--- config.mk ---
export PLATFORM = asap7
export DESIGN_NAME = commit_trace_buffer_flat
export DESIGN_NICKNAME = d
export VERILOG_FILES = /design/src/rtl/commit_trace_buffer_pkg.sv /design/src/rtl/commit_trace_buffer_if.sv /design/src/rtl/commit_trace_buffer_fifo.sv /design/src/rtl/commit_trace_buffer.sv /design/src/flat_wrapper.sv
export SDC_FILE = /design/constraint.sdc
export NUM_CORES = 1
export LEC_CHECK = 0
export ABC_AREA = 1
export BUFFER_PORTS_ARGS = -buffer_cell BUFx3_ASAP7_75t_R
export CORE_MARGIN = 1
export CORE_UTILIZATION = 55
export CORNER = WC
export CTS_CLUSTER_SIZE = 30
export DETAILED_ROUTE_END_ITERATION = 16
export PLACE_DENSITY = 0.79
export SYNTH_ARGS = -nofsm -noshare
export SYNTH_HDL_FRONTEND = slang
export SYNTH_SLANG_ARGS = --single-unit
export TNS_END_PERCENT = 1
--- constraint.sdc ---
# times in ps, capacitances in fF
create_clock -name clk -period 480 [get_ports clk]
set_input_delay 24 -clock clk [delete_from_list [all_inputs] [get_ports clk]]
set_output_delay 24 -clock clk [all_outputs]
set_load 2 [all_outputs]
--- src/rtl/commit_trace_buffer_pkg.sv ---
// Shared types for the commit trace buffer: the retired-instruction record
// and the helpers used to normalise it before storage.
package trace_pkg;

  typedef struct packed {
    logic [31:0] pc;
    logic [4:0]  waddr;
    logic [31:0] wdata;
    logic        wen;
  } commit_rec_t;

  localparam logic [4:0] TRACE_X0 = 5'd0;

  // x0 is hardwired to zero, so a write to it never changes architectural state.
  function automatic logic norm_wen(input logic wen, input logic [4:0] waddr);
    return wen && (waddr != TRACE_X0);
  endfunction

endpackage

--- src/rtl/commit_trace_buffer_if.sv ---
// Commit (writeback -> buffer) and trace (buffer -> checker) val/rdy channels.
// The master side is the processor/harness; the slave side is the buffer.
interface commit_trace_buffer_if #(
    parameter int unsigned p_seq_bits = 16
);

    logic                  commit_val;
    logic                  commit_rdy;
    logic [31:0]           commit_pc;
    logic [4:0]            commit_waddr;
    logic [31:0]           commit_wdata;
    logic                  commit_wen;

    logic                  trace_val;
    logic                  trace_rdy;
    logic [31:0]           trace_pc;
    logic [4:0]            trace_waddr;
    logic [31:0]           trace_wdata;
    logic                  trace_wen;
    logic [p_seq_bits-1:0] trace_seq;

    modport master (
        output commit_val,
        output commit_pc,
        output commit_waddr,
        output commit_wdata,
        output commit_wen,
        input  commit_rdy,
        input  trace_val,
        input  trace_pc,
        input  trace_waddr,
        input  trace_wdata,
        input  trace_wen,
        input  trace_seq,
        output trace_rdy
    );

    modport slave (
        input  commit_val,
        input  commit_pc,
        input  commit_waddr,
        input  commit_wdata,
        input  commit_wen,
        output commit_rdy,
        output trace_val,
        output trace_pc,
        output trace_waddr,
        output trace_wdata,
        output trace_wen,
        output trace_seq,
        input  trace_rdy
    );

endinterface

--- src/rtl/commit_trace_buffer_fifo.sv ---
// Storage and pointer FIFO for commit records plus their sequence numbers.
// Pointers carry one extra wrap bit so full and empty are distinguishable.
module trace_fifo
    import trace_pkg::*;
#(
    parameter int unsigned p_depth    = 4,
    parameter int unsigned p_seq_bits = 16
) (
    input  logic                      clk,
    input  logic                      rst,
    input  logic                      push,
    input  commit_rec_t               push_rec,
    input  logic [p_seq_bits-1:0]     push_seq,
    input  logic                      pop,
    output commit_rec_t               head_rec,
    output logic [p_seq_bits-1:0]     head_seq,
    output logic                      full,
    output logic                      empty,
    output logic [$clog2(p_depth):0]  count
);

    localparam int unsigned AddrW = $clog2(p_depth);
    localparam int unsigned PtrW  = AddrW + 1;

    commit_rec_t           mem_rec [p_depth];
    logic [p_seq_bits-1:0] mem_seq [p_depth];

    logic [PtrW-1:0]  wr_ptr_q, wr_ptr_d;
    logic [PtrW-1:0]  rd_ptr_q, rd_ptr_d;
    logic [AddrW-1:0] head_idx;
    logic             do_push, do_pop;

    always_comb begin
        full  = (wr_ptr_q[PtrW-1] != rd_ptr_q[PtrW-1]) &&
                (wr_ptr_q[AddrW-1:0] == rd_ptr_q[AddrW-1:0]);
        empty = (wr_ptr_q == rd_ptr_q);
        count = wr_ptr_q - rd_ptr_q;
    end

    assign do_push = push && !full;
    assign do_pop  = pop && !empty;

    always_comb begin
        wr_ptr_d = wr_ptr_q;
        rd_ptr_d = rd_ptr_q;
        if (do_push) begin
            wr_ptr_d = wr_ptr_q + PtrW'(1);
        end
        if (do_pop) begin
            rd_ptr_d = rd_ptr_q + PtrW'(1);
        end
    end

    always_ff @(posedge clk or negedge rst) begin
        if (!rst) begin
            wr_ptr_q <= '0;
            rd_ptr_q <= '0;
        end else begin
            wr_ptr_q <= wr_ptr_d;
            rd_ptr_q <= rd_ptr_d;
        end
    end

    // Storage is deliberately not reset; only the pointers qualify it.
    always_ff @(posedge clk) begin
        if (do_push) begin
            mem_rec[wr_ptr_q[AddrW-1:0]] <= push_rec;
            mem_seq[wr_ptr_q[AddrW-1:0]] <= push_seq;
        end
    end

    // When empty, point at the slot just popped so the outputs hold its values.
    always_comb begin
        head_idx = rd_ptr_q[AddrW-1:0];
        if (empty) begin
            head_idx = rd_ptr_q[AddrW-1:0] - AddrW'(1);
        end
        head_rec = mem_rec[head_idx];
        head_seq = mem_seq[head_idx];
    end

endmodule

--- src/rtl/commit_trace_buffer.sv ---
// Buffers retired-instruction records from writeback and replays them in
// program order to the trace checker, tagging each with a sequence number.
module commit_trace_buffer
    import trace_pkg::*;
#(
    parameter int unsigned p_depth    = 4,
    parameter int unsigned p_seq_bits = 16
) (
    input  logic                     clk,
    input  logic                     rst,
    commit_trace_buffer_if.slave     bus,
    output logic [$clog2(p_depth):0] count,
    output logic                     overflow
);

    logic                  full, empty;
    logic                  push, pop;
    commit_rec_t           push_rec, head_rec;
    logic [p_seq_bits-1:0] head_seq;
    logic [p_seq_bits-1:0] seq_q, seq_d;
    logic                  overflow_q, overflow_d;

    // No full-bypass: a pop in the same cycle does not free a slot for this push.
    assign bus.commit_rdy = !full;
    assign bus.trace_val  = !empty;
    assign push           = bus.commit_val && !full;
    assign pop            = bus.trace_val && bus.trace_rdy;

    always_comb begin
        push_rec.pc    = bus.commit_pc;
        push_rec.waddr = bus.commit_waddr;
        push_rec.wdata = bus.commit_wdata;
        push_rec.wen   = norm_wen(bus.commit_wen, bus.commit_waddr);
    end

    always_comb begin
        seq_d      = seq_q;
        overflow_d = overflow_q;
        if (push) begin
            seq_d = seq_q + p_seq_bits'(1);
        end
        if (bus.commit_val && full) begin
            overflow_d = 1'b1;
        end
    end

    always_ff @(posedge clk or negedge rst) begin
        if (!rst) begin
            seq_q      <= '0;
            overflow_q <= 1'b0;
        end else begin
            seq_q      <= seq_d;
            overflow_q <= overflow_d;
        end
    end

    trace_fifo #(
        .p_depth    (p_depth),
        .p_seq_bits (p_seq_bits)
    ) u_fifo (
        .clk      (clk),
        .rst      (rst),
        .push     (push),
        .push_rec (push_rec),
        .push_seq (seq_q),
        .pop      (pop),
        .head_rec (head_rec),
        .head_seq (head_seq),
        .full     (full),
        .empty    (empty),
        .count    (count)
    );

    always_comb begin
        bus.trace_pc    = head_rec.pc;
        bus.trace_waddr = head_rec.waddr;
        bus.trace_wdata = head_rec.wdata;
        bus.trace_wen   = head_rec.wen;
        bus.trace_seq   = head_seq;
    end

    assign overflow = overflow_q;

endmodule

--- src/flat_wrapper.sv ---
// flat-port wrapper written by rule: the top's interface ports become plain ports
module commit_trace_buffer_flat import trace_pkg::*;
#(
    parameter int unsigned p_depth    = 4,
    parameter int unsigned p_seq_bits = 16
)
  (clk, rst, count, overflow, bus_commit_val, bus_commit_pc, bus_commit_waddr, bus_commit_wdata, bus_commit_wen, bus_commit_rdy, bus_trace_val, bus_trace_pc, bus_trace_waddr, bus_trace_wdata, bus_trace_wen, bus_trace_seq, bus_trace_rdy);
  commit_trace_buffer_if #(.p_seq_bits(p_seq_bits)) bus_i ();
  input  logic clk;
  input  logic rst;
  output logic [$clog2(p_depth):0] count;
  output logic overflow;
  input wire logic [$bits(bus_i.commit_val)-1:0] bus_commit_val;
  input wire logic [$bits(bus_i.commit_pc)-1:0] bus_commit_pc;
  input wire logic [$bits(bus_i.commit_waddr)-1:0] bus_commit_waddr;
  input wire logic [$bits(bus_i.commit_wdata)-1:0] bus_commit_wdata;
  input wire logic [$bits(bus_i.commit_wen)-1:0] bus_commit_wen;
  output wire logic [$bits(bus_i.commit_rdy)-1:0] bus_commit_rdy;
  output wire logic [$bits(bus_i.trace_val)-1:0] bus_trace_val;
  output wire logic [$bits(bus_i.trace_pc)-1:0] bus_trace_pc;
  output wire logic [$bits(bus_i.trace_waddr)-1:0] bus_trace_waddr;
  output wire logic [$bits(bus_i.trace_wdata)-1:0] bus_trace_wdata;
  output wire logic [$bits(bus_i.trace_wen)-1:0] bus_trace_wen;
  output wire logic [$bits(bus_i.trace_seq)-1:0] bus_trace_seq;
  input wire logic [$bits(bus_i.trace_rdy)-1:0] bus_trace_rdy;
  assign bus_i.commit_val = bus_commit_val;
  assign bus_i.commit_pc = bus_commit_pc;
  assign bus_i.commit_waddr = bus_commit_waddr;
  assign bus_i.commit_wdata = bus_commit_wdata;
  assign bus_i.commit_wen = bus_commit_wen;
  assign bus_commit_rdy = bus_i.commit_rdy;
  assign bus_trace_val = bus_i.trace_val;
  assign bus_trace_pc = bus_i.trace_pc;
  assign bus_trace_waddr = bus_i.trace_waddr;
  assign bus_trace_wdata = bus_i.trace_wdata;
  assign bus_trace_wen = bus_i.trace_wen;
  assign bus_trace_seq = bus_i.trace_seq;
  assign bus_i.trace_rdy = bus_trace_rdy;
  commit_trace_buffer #(.p_depth(p_depth), .p_seq_bits(p_seq_bits)) u_core (.clk(clk), .rst(rst), .bus(bus_i), .count(count), .overflow(overflow));
endmodule
==> flow_summary_export.csv, run 1 <==
group,metric,value,unit
critical_path,crit_type,"register to output pin",
critical_path,reg2reg_slack,-24,ps
placement,gp_congestion,0.565,
logic_synthesis,yosysMostFrequentCell,"OAI21x1",
finish,n_antenna_cell,0,
status,outcome,"finished with violations",
die,ios,166,
die,chipWidth,24.6,um
finish,nFillCells,2353,
detailed_routing,routed_wl,6.61,mm
detailed_routing,dr.first_iter.drc_count,392,
die,die_y,24.6,um
clock_network,clock_path_buffers,3,
timing,fin_crit_sh,1.30,
global_route,grt_first_pass_wirelength,10.5,mm
global_route,grt.busiest_layer,"M2",
die,rows,83,
critical_path,critical_path_arrival,602,ps
placement,hpwlAfterDp,4.21,mm
global_route,grt_use_m2,0.314,
critical_path,r2r_cells,9,
finish,final_area,332,um2
detailed_routing,postRouteAntennaNets,0,
global_route,grt_pass1_vias,19900,
clock_network,htreeDepth,1,
global_route,overflow,0,
timing,layout_setup_ws,-146,ps
clock_network,cts_sinks,367,
critical_path,crit_end,"bus_trace_pc[2]",
detailed_routing,dr.pass1.iters,4,
critical_path,critPathLaunch,"u_core.u_fifo.rd_ptr_q[0]$_DFFE_PN0P_",
global_route,use_m4,0.0190,
finish,drive_above_1_share,0.254,
critical_path,crit_path_max_fanout,8,
placement,port_buffers,165,
flow_run,max_cap_viol_count,0,
clock_network,numCtsBuffers,21,
die,initial_core_util,0.558,
timing,hold_viol,0,
global_route,track_usage,0.130,
logic_synthesis,synthTopCellsByArea,"DFFHQNx1, OAI21x1, AOI21x1, AO21x1, BUFx2",
logic_synthesis,synth_seq_cells,367,
logic_synthesis,synth.top_cell.area_share,0.356,
logic_synthesis,synthAdderAreaFrac,0.000724,
logic_synthesis,synth_comb_area_leader,"compound AO/OA/AOI/OAI gates",
detailed_routing,routedWlPerCell,2.52,um
critical_path,crit_path_start_kind,"register",
logic_synthesis,ys_seq_area_frac,0.387,
die,core,506,um2
global_route,use_m3,0.274,
critical_path,required,456,ps
logic_synthesis,synth_cell_types,30,
logic_synthesis,ys_async_sr_fraction,0.0627,
timing,fmax,1600,MHz
critical_path,reg2reg_to,"u_core.u_fifo.mem_rec[2][2]$_DFFE_PP_",
timing,setup-violations-final,347,
clock_network,tritoncts,"done",
detailed_routing,vias_per_cell,8.15,
finish,multi_input_area,151,um2
clock_network,clk_latency,131,ps
logic_synthesis,yosysTopAreaCell,"DFFHQNx1",
detailed_routing,vias,21400,
die,die_area,607,um2
global_route,grt_start_max_net_pins,66,
critical_path,reg2reg_from,"u_core.u_fifo.rd_ptr_q[0]$_DFFE_PN0P_",
clock_network,cts.clk_slew.worst_paths,25,ps
finish,nets,2523,
critical_path,end_kind,"output pin",
timing,finClkSkew,13.0,ps
logic_synthesis,avgSynthCellArea,0.135,um2
logic_synthesis,synth_commonest_cells,"OAI21x1, AO21x1, AOI21x1",
logic_synthesis,synth-xor-area-share,0.0120,
clock_network,ctsRootBufferMaster,"BUFx8",
finish,area_growth_syn_to_layout,17.5,%
logic_synthesis,synth_area,282,um2
detailed_routing,remaining_drc_errors,0,
logic_synthesis,synthCells,2085,
logic_synthesis,synth_compound_area_frac,0.470,
timing,layout_min_cycle_time,626,ps
timing,worst_pin_slew,201,ps
timing,slew_headroom,0.372,
worst_hold_path,hp-class,"input pin to register",
logic_synthesis,yosys.area_share.simple,0.0527,
finish,register_area,109,um2
placement,dpl_cell_area,301,um2
logic_synthesis,ys.warnings.count,1,
logic_synthesis,synth_top_flop_cell,"DFFHQNx1",
status,violations,"negative setup slack",
timing,slew_violations,0,
timing,rsz0062_at_grt,"yes",
-- cell usage in the layout (no fill, tap or decap), drive strengths merged, types with 2 or more instances in the layout --
cell type | synthesis | final
AND2 | 10 | 10
AND3 | 4 | 4
AND4 | 3 | 3
AO21 | 351 | 351
AOI21 | 349 | 349
AOI22 | 2 | 2
BUF | 225 | 576
DFFASRHQN | 23 | 23
DFFHQN | 344 | 344
INV | 87 | 91
NAND2 | 105 | 105
NAND3 | 4 | 4
NOR2 | 30 | 30
OA21 | 2 | 2
OAI21 | 520 | 520
OR3 | 2 | 2
TIEHI | 1 | 23
XNOR2 | 5 | 5
XOR2 | 16 | 16
-- state kept, by name, indices dropped and copies added (netlist names) --
name                    count
u_core.overflow             1
u_core.seq_q               16
u_core.u_fifo.mem_seq      64
u_core.u_fifo.rd_ptr_q      3
u_core.u_fifo.mem_rec     280
u_core.u_fifo.wr_ptr_q      3
-- layout make-up --
| type | instances | share of cell area |
|---|---|---|
| Timing Repair Buffer | 543 | 0.160 |
| Tap cell | 166 | 0.0146 |
| Inverter | 87 | 0.0117 |
| Clock buffer | 33 | 0.0248 |
| Tie cell | 23 | 0.00303 |
| Multi-Input combinational cell | 1405 | 0.456 |
| Sequential cell | 367 | 0.329 |
| Clock inverter | 4 | 0.00110 |
-- critical path: stages (launching register included) --
cell and delay [ps]:
DFFASRHQNx1 117, XOR2x2 70, NOR2x2 32, AO21x2 52, NAND2x2 34, BUFx6f 46
BUFx12f 35, OAI21x1 18, NAND2x1 26, BUFx3 36
-- worst min path at each step --
stage,end,startpoint,cells past startpoint,slack (ps)
5_1_grt,u_core.u_fifo.mem_rec[1][23]$_DFFE_PP_,bus_commit_wdata[22],5,0.5
2_1_floorplan,u_core.overflow$_DFFE_PN0P_,rst,0,-4
3_5_place_dp,u_core.overflow$_DFFE_PN0P_,rst,1,44
3_3_place_gp,u_core.overflow$_DFFE_PN0P_,rst,1,42
6_report,u_core.u_fifo.mem_rec[1][48]$_DFFE_PP_,bus_commit_pc[10],5,4
4_1_cts,u_core.u_fifo.mem_rec[0][34]$_DFFE_PP_,bus_commit_waddr[1],5,0.2
-- per-stage QoR --
stage               utilization  TNS (ps)  hold WS [ps]  std cells  worst slack (ps)
global placement          0.595      -917          42.0       2355             -18.7
global route              0.655    -20342         0.517       2628              -166
CTS                       0.653    -13984         0.177       2625              -146
floorplan                     -      -585         -4.25       2107             -7.32
detailed placement        0.595     -1508          43.6       2355             -24.5
finish                    0.655    -14675          3.51       2628              -146
-- metal layers --
layer  wire (um)  share of wire  vias up
M7             4        0.00060        -
M6             2        0.00030        4
M5           157          0.024        4
M4           733           0.11      151
M3          3380           0.51     1450
M2          2340           0.35    11900
M1             -              -     7893
-- timing repair --
| item | 4_1_cts | 5_1_grt |
|---|---|---|
| gates cloned | 5 | 0 |
| endpoints found under the hold margin | 309 | 4 |
| hold buffers | 221 | 2 |
| pin swaps | 23 | 14 |
| setup endpoints to repair | 265 | 414 |
| setup buffers | 7 | 1 |
| resized for setup | 75 | 20 |
-- kinds of logic after synthesis --
| family | count (synthesis) |
|---|---|
| AOI/OAI and AO/OA | 1224 |
| DFF | 367 |
| buffers and inverters | 312 |
| and+or+nand+nor | 159 |
| xor gates and xnor gates | 21 |
| adders and majority gates | 1 |
| other | 1 |
Power of run 1 is not shown: default switching activity piles up to over one toggle a cycle in this logic, so the estimate is an artifact.
==> run 2, diff against run 1 <==
Settings changed: CELL_PAD_IN_SITES_DETAIL_PLACEMENT from default to 0, CELL_PAD_IN_SITES_GLOBAL_PLACEMENT from default to 1, CORE_UTILIZATION 55 to 44, PLACE_DENSITY 0.79 to 0.76, SKIP_LAST_GASP from default to 1.
==> run 2 against run 1 <==
  * The flow still finishes with violations (negative setup slack)
  * First-iteration DRC count fell by 11%
  * Highest routed layer is now M5
  * Hold slack improved by 1.7 ps
  * Final cell count grew 5.1%
  * Utilization down 12 points
  * Routed wire length increased by 8.1%
  * Critical path type unchanged
  * Maximum frequency shrank 0.56%
==> flow_summary_export.csv, run 2 (same netlist as run 1, synthesis figures left out) <==
group,metric,value,unit
status,outcome,"finished with violations",
status,violations,"negative setup slack",
flow_run,max_cap_viol_count,0,
finish,nets,2588,
placement,hpwlAfterDp,4.60,mm
die,rows,93,
critical_path,crit_type,"register to output pin",
critical_path,required,456,ps
global_route,grt_first_pass_wirelength,10.9,mm
placement,gp_congestion,0.549,
worst_hold_path,hp-class,"input pin to async pin",
global_route,track_usage,0.113,
timing,fin_crit_sh,1.31,
die,ios,166,
timing,layout_min_cycle_time,629,ps
critical_path,cp_slowest_cell,"DFFASRHQNx1",
critical_path,crit_chain,"BUFx3 -> XOR2x2 -> INVx1 -> NAND2x1 -> BUFx2 -> NAND2x2 -> BUFx6f -> BUFx12f -> OAI21x1 -> NAND2x1 -> BUFx3",
clock_network,cts.clk_slew.worst_paths,22,ps
finish,n_antenna_cell,0,
clock_network,numCtsBuffers,23,
detailed_routing,dr.first_iter.drc_count,350,
timing,finClkSkew,11.2,ps
finish,final_area,338,um2
critical_path,end_kind,"output pin",
critical_path,crit_path_start_kind,"register",
global_route,grt_start_max_net_pins,74,
finish,final_common_cell,"OAI21x1",
detailed_routing,vias,21600,
critical_path,crit_path_max_fanout,10,
clock_network,cts_sinks,367,
die,die_y,27.3,um
timing,layout_setup_ws,-149,ps
detailed_routing,vias_per_cell,7.82,
timing,worst_pin_slew,188,ps
finish,area_growth_syn_to_layout,19.9,%
critical_path,crit_family,"buffers and inverters",
timing,fmax,1590,MHz
die,die_area,746,um2
clock_network,tritoncts,"done",
placement,port_buffers,165,
die,initial_core_util,0.444,
clock_network,clock_path_buffers,3,
critical_path,critPathLaunch,"u_core.u_fifo.rd_ptr_q[1]$_DFFE_PN0P_",
critical_path,reg2reg_from,"u_core.u_fifo.rd_ptr_q[1]$_DFFE_PN0P_",
critical_path,crit_buf_inv,6,
timing,slew_violations,0,
detailed_routing,dr.pass1.iters,4,
clock_network,htreeDepth,1,
finish,largest_reg_flops,280,
finish,mostFrequentLayoutCells,"OAI21x1, AO21x1, AOI21x1",
placement,dpl_cell_area,307,um2
die,core,635,um2
detailed_routing,remaining_drc_errors,0,
global_route,grt_pass1_vias,20000,
timing,hold_viol,0,
timing,slew_headroom,0.411,
critical_path,max_stage_delay,116,ps
critical_path,critical_path_arrival,605,ps
detailed_routing,postRouteAntennaNets,0,
detailed_routing,routedWlPerCell,2.59,um
detailed_routing,routed_wl,7.15,mm
die,chipWidth,27.3,um
clock_network,ctsRootBufferMaster,"BUFx8",
timing,rsz0062_at_grt,"yes",
global_route,overflow,0,
timing,setup-violations-final,396,
finish,drive_above_1_share,0.272,
clock_network,clk_latency,132,ps
==> run 2: cell types whose count changed in the layout (fill, tap and decap cells not counted), sizes merged <==
cell,change
BUF,+67
CKINVDC,+1
INV,-1
==> run 2: final cells by class <==
type	instances	area, um2
clock inverter	4	0.539
tap	233	6.79
multi-input combinational	1405	151
tie	23	1.01
clock buffer	37	9.03
timing repair buffer	606	57.0
fill	3251	296
sequential	367	109
inverter	87	3.82
==> run 2: final timing paths <==
check / end / slack, ps / cells after the start
hold / removal: u_core.seq_q[7]$_DFFE_PN0P_ / 5 / 5
hold reg to reg: u_core.u_fifo.mem_rec[0][0]$_DFFE_PP_ / 82 / 1
setup reg to reg: u_core.u_fifo.mem_seq[2][8]$_DFFE_PP_ / -43 / 9
min in group clk: u_core.u_fifo.mem_rec[3][68]$_DFFE_PP_ / 6 / 5
setup / recovery: bus_trace_seq[9] / -149 / 11
max in group asynchronous: u_core.u_fifo.wr_ptr_q[2]$_DFFE_PN0P_ / 423 / 5
==> run 2: timing repair <==
item	CTS	global route
setup buffers	2	17
endpoints found under the setup margin	177	388
gates resized for setup	20	29
endpoints found under the hold margin	309	8
gates cloned	0	4
hold buffers	239	4
pin swaps	0	7
==> run 2: worst reg2reg max path: stages, from the launching register on <==
cell,delay [ps]
DFFASRHQNx1,116
XNOR2x1,50
NAND2x2,30
BUFx2,37
NOR2x2,21
NOR2x2,44
BUFx6f,70
BUFx6f,77
AO21x1,46
OAI21x1,18
==> run 2: metal layers <==
layer  up-vias  routed length (um)  track usage
M1        8027                   -            -
M2       12200                2760        0.276
M7           -                   0            0
M6           0                   0            0
M4         143                 607       0.0168
M5           0                 145       0.0143
M3        1227                3630        0.240
==> run 2: metrics by stage <==
| step | setup WS, ps | utilization | std cells | TNS, ps | hold slack (ps) |
|---|---|---|---|---|---|
| 3_3_place_gp | -39.9 | 0.483 | 2455 | -2315 | 44.8 |
| 2_1_floorplan | -7.32 | - | 2107 | -585 | -4.25 |
| 5_1_grt | -172 | 0.533 | 2762 | -26803 | 0.0561 |
| 6_report | -149 | 0.533 | 2762 | -19617 | 5.23 |
| 3_5_place_dp | -37.2 | 0.483 | 2455 | -2240 | 44.5 |
| 4_1_cts | -158 | 0.528 | 2737 | -13520 | 0.0882 |
Power of run 2 is left out for the same reason.
==> run 3, diff against run 2 <==
Settings changed: CORE_ASPECT_RATIO from default to 1.4.
==> run 3 against run 2 <==
  * The flow still finishes with violations (negative setup slack)
  * Clock skew grew 2.0 ps
  * Global-route usage shrank 0.20 points
  * Die area up 0.19%
  * Non-clock buffer count shrank 25
  * Clock-buffer cell count shrank 5
  * Sequential share of layout area up 0.49 points
==> flow_summary_export.csv, run 3 (same netlist as run 1, synthesis figures left out) <==
group,metric,value,unit
detailed_routing,dr.pass1.iters,4,
critical_path,crit_path_max_fanout,24,
critical_path,crit_chain,"XOR2x2 -> NOR2x2 -> AO21x2 -> NAND2x2 -> BUFx12f -> OAI21x1 -> NAND2x1 -> BUFx3",
timing,setup-violations-final,382,
finish,nets,2561,
clock_network,clock_path_buffers,3,
finish,largest_reg_flops,280,
finish,multi_input_area,151,um2
detailed_routing,wl_m2,2.62,mm
clock_network,ctsRootBufferMaster,"BUFx8",
detailed_routing,routedWlPerCell,2.58,um
timing,slew_headroom,0.380,
timing,layout_min_cycle_time,638,ps
global_route,grt_pass1_vias,19900,
timing,fin_setup_tns,-17324,ps
global_route,grt_first_pass_wirelength,10.9,mm
detailed_routing,m4_length,448,um
flow_run,max_cap_viol_count,0,
finish,mostFrequentLayoutCells,"OAI21x1, AO21x1, AOI21x1",
clock_network,numCtsBuffers,21,
clock_network,cts_sinks,367,
critical_path,critical_path_arrival,614,ps
critical_path,crit_family,"flip-flops",
timing,rsz0062_at_grt,"yes",
detailed_routing,vias_per_cell,7.73,
status,outcome,"finished with violations",
die,initial_core_util,0.445,
die,ios,166,
critical_path,crit_type,"register to output pin",
clock_network,htreeDepth,1,
placement,hpwlAfterDp,4.73,mm
die,die_y,32.0,um
timing,finClkSkew,13.2,ps
timing,fin_crit_sh,1.33,
finish,register_area,109,um2
clock_network,tritoncts,"done",
critical_path,crit_path_start_kind,"register",
detailed_routing,dr.first_iter.drc_count,410,
finish,nFillCells,3211,
detailed_routing,vias,21000,
die,rows,110,
detailed_routing,route.m3.wl,3.78,mm
critical_path,crit_buf_inv,2,
timing,worst_pin_slew,198,ps
placement,dpl.cell_count,2434,
die,die_area,748,um2
detailed_routing,routed_wl,7.01,mm
timing,slew_violations,0,
timing,holdWs,1.88,ps
finish,n_antenna_cell,0,
detailed_routing,remaining_drc_errors,0,
timing,layout_setup_ws,-158,ps
worst_hold_path,hp-class,"input pin to async pin",
status,violations,"negative setup slack",
global_route,overflow,0,
critical_path,end_kind,"output pin",
detailed_routing,postRouteAntennaNets,0,
finish,area_growth_syn_to_layout,18.1,%
critical_path,max_stage_delay,117,ps
global_route,track_usage,0.111,
critical_path,required,456,ps
die,chipWidth,23.4,um
clock_network,cts.clk_slew.worst_paths,25,ps
finish,drive_above_1_share,0.263,
placement,gp_congestion,0.552,
die,core,634,um2
placement,port_buffers,165,
global_route,grt_start_max_net_pins,66,
timing,hold_viol,0,
critical_path,cp_slowest_cell,"DFFASRHQNx1",
finish,final_common_cell,"OAI21x1",
finish,stdcell_count,2721,
clock_network,clk_latency,133,ps
timing,fmax,1570,MHz
run 3: cell type report:
class	count	share of cell area
clock inverters	6	0.00158
repair buffers	581	0.159
flip-flops and latches	367	0.327
multi-input cells	1405	0.453
tie cells	23	0.00302
clock buffers	32	0.0248
inverters	87	0.0115
well taps	220	0.0193
run 3: stage by stage:
stage | utilization | setup slack (ps) | instance area (um2)
CTS | 0.525 | -153 | 333
detailed placement | 0.482 | -30.0 | 305
floorplan | - | -7.32 | 283
global placement | 0.482 | -27.4 | 305
global route | 0.526 | -182 | 333
finish | 0.526 | -158 | 333
run 3: path summary, 6_finish.rpt:
check | startpoint | slack [ps] | cells past startpoint | to
hold / removal | rst | 2 | 5 | u_core.overflow$_DFFE_PN0P_
max in group asynchronous | rst | 425 | 5 | u_core.u_fifo.wr_ptr_q[1]$_DFFE_PN0P_
setup / recovery | u_core.u_fifo.wr_ptr_q[0]$_DFFE_PN0P_ | -158 | 8 | bus_trace_wdata[28]
setup reg to reg | u_core.u_fifo.rd_ptr_q[1]$_DFFE_PN0P_ | -32 | 9 | u_core.u_fifo.mem_rec[0][65]$_DFFE_PP_
min in group clk | bus_commit_pc[21] | 4 | 6 | u_core.u_fifo.mem_rec[1][59]$_DFFE_PP_
hold reg to reg | u_core.u_fifo.mem_rec[3][0]$_DFFE_PP_ | 84 | 1 | u_core.u_fifo.mem_rec[3][0]$_DFFE_PP_
run 3: layer usage:
metal / vias up / global-route usage / part of all wire
M1: 7970 / - / -
M2: 11900 / 0.250 / 0.37
M3: 1023 / 0.251 / 0.54
M4: 161 / 0.0131 / 0.064
M5: 0 / 0.0194 / 0.023
M6: 0 / 0 / 0
M7: - / 0 / 0
run 3: timing repair:
action                                 4_1_cts  5_1_grt
gates resized for setup                     22        1
setup buffers                                6        4
setup endpoints to repair                  350      428
hold buffers                               238        1
endpoints found under the hold margin      309        1
pin swaps                                    5        4
run 3: tightest hold or removal path: cells and delay by family:
family,cells,cell delay [ps]
buffers and inverters,5,161
Power of run 3 is left out for the same reason.
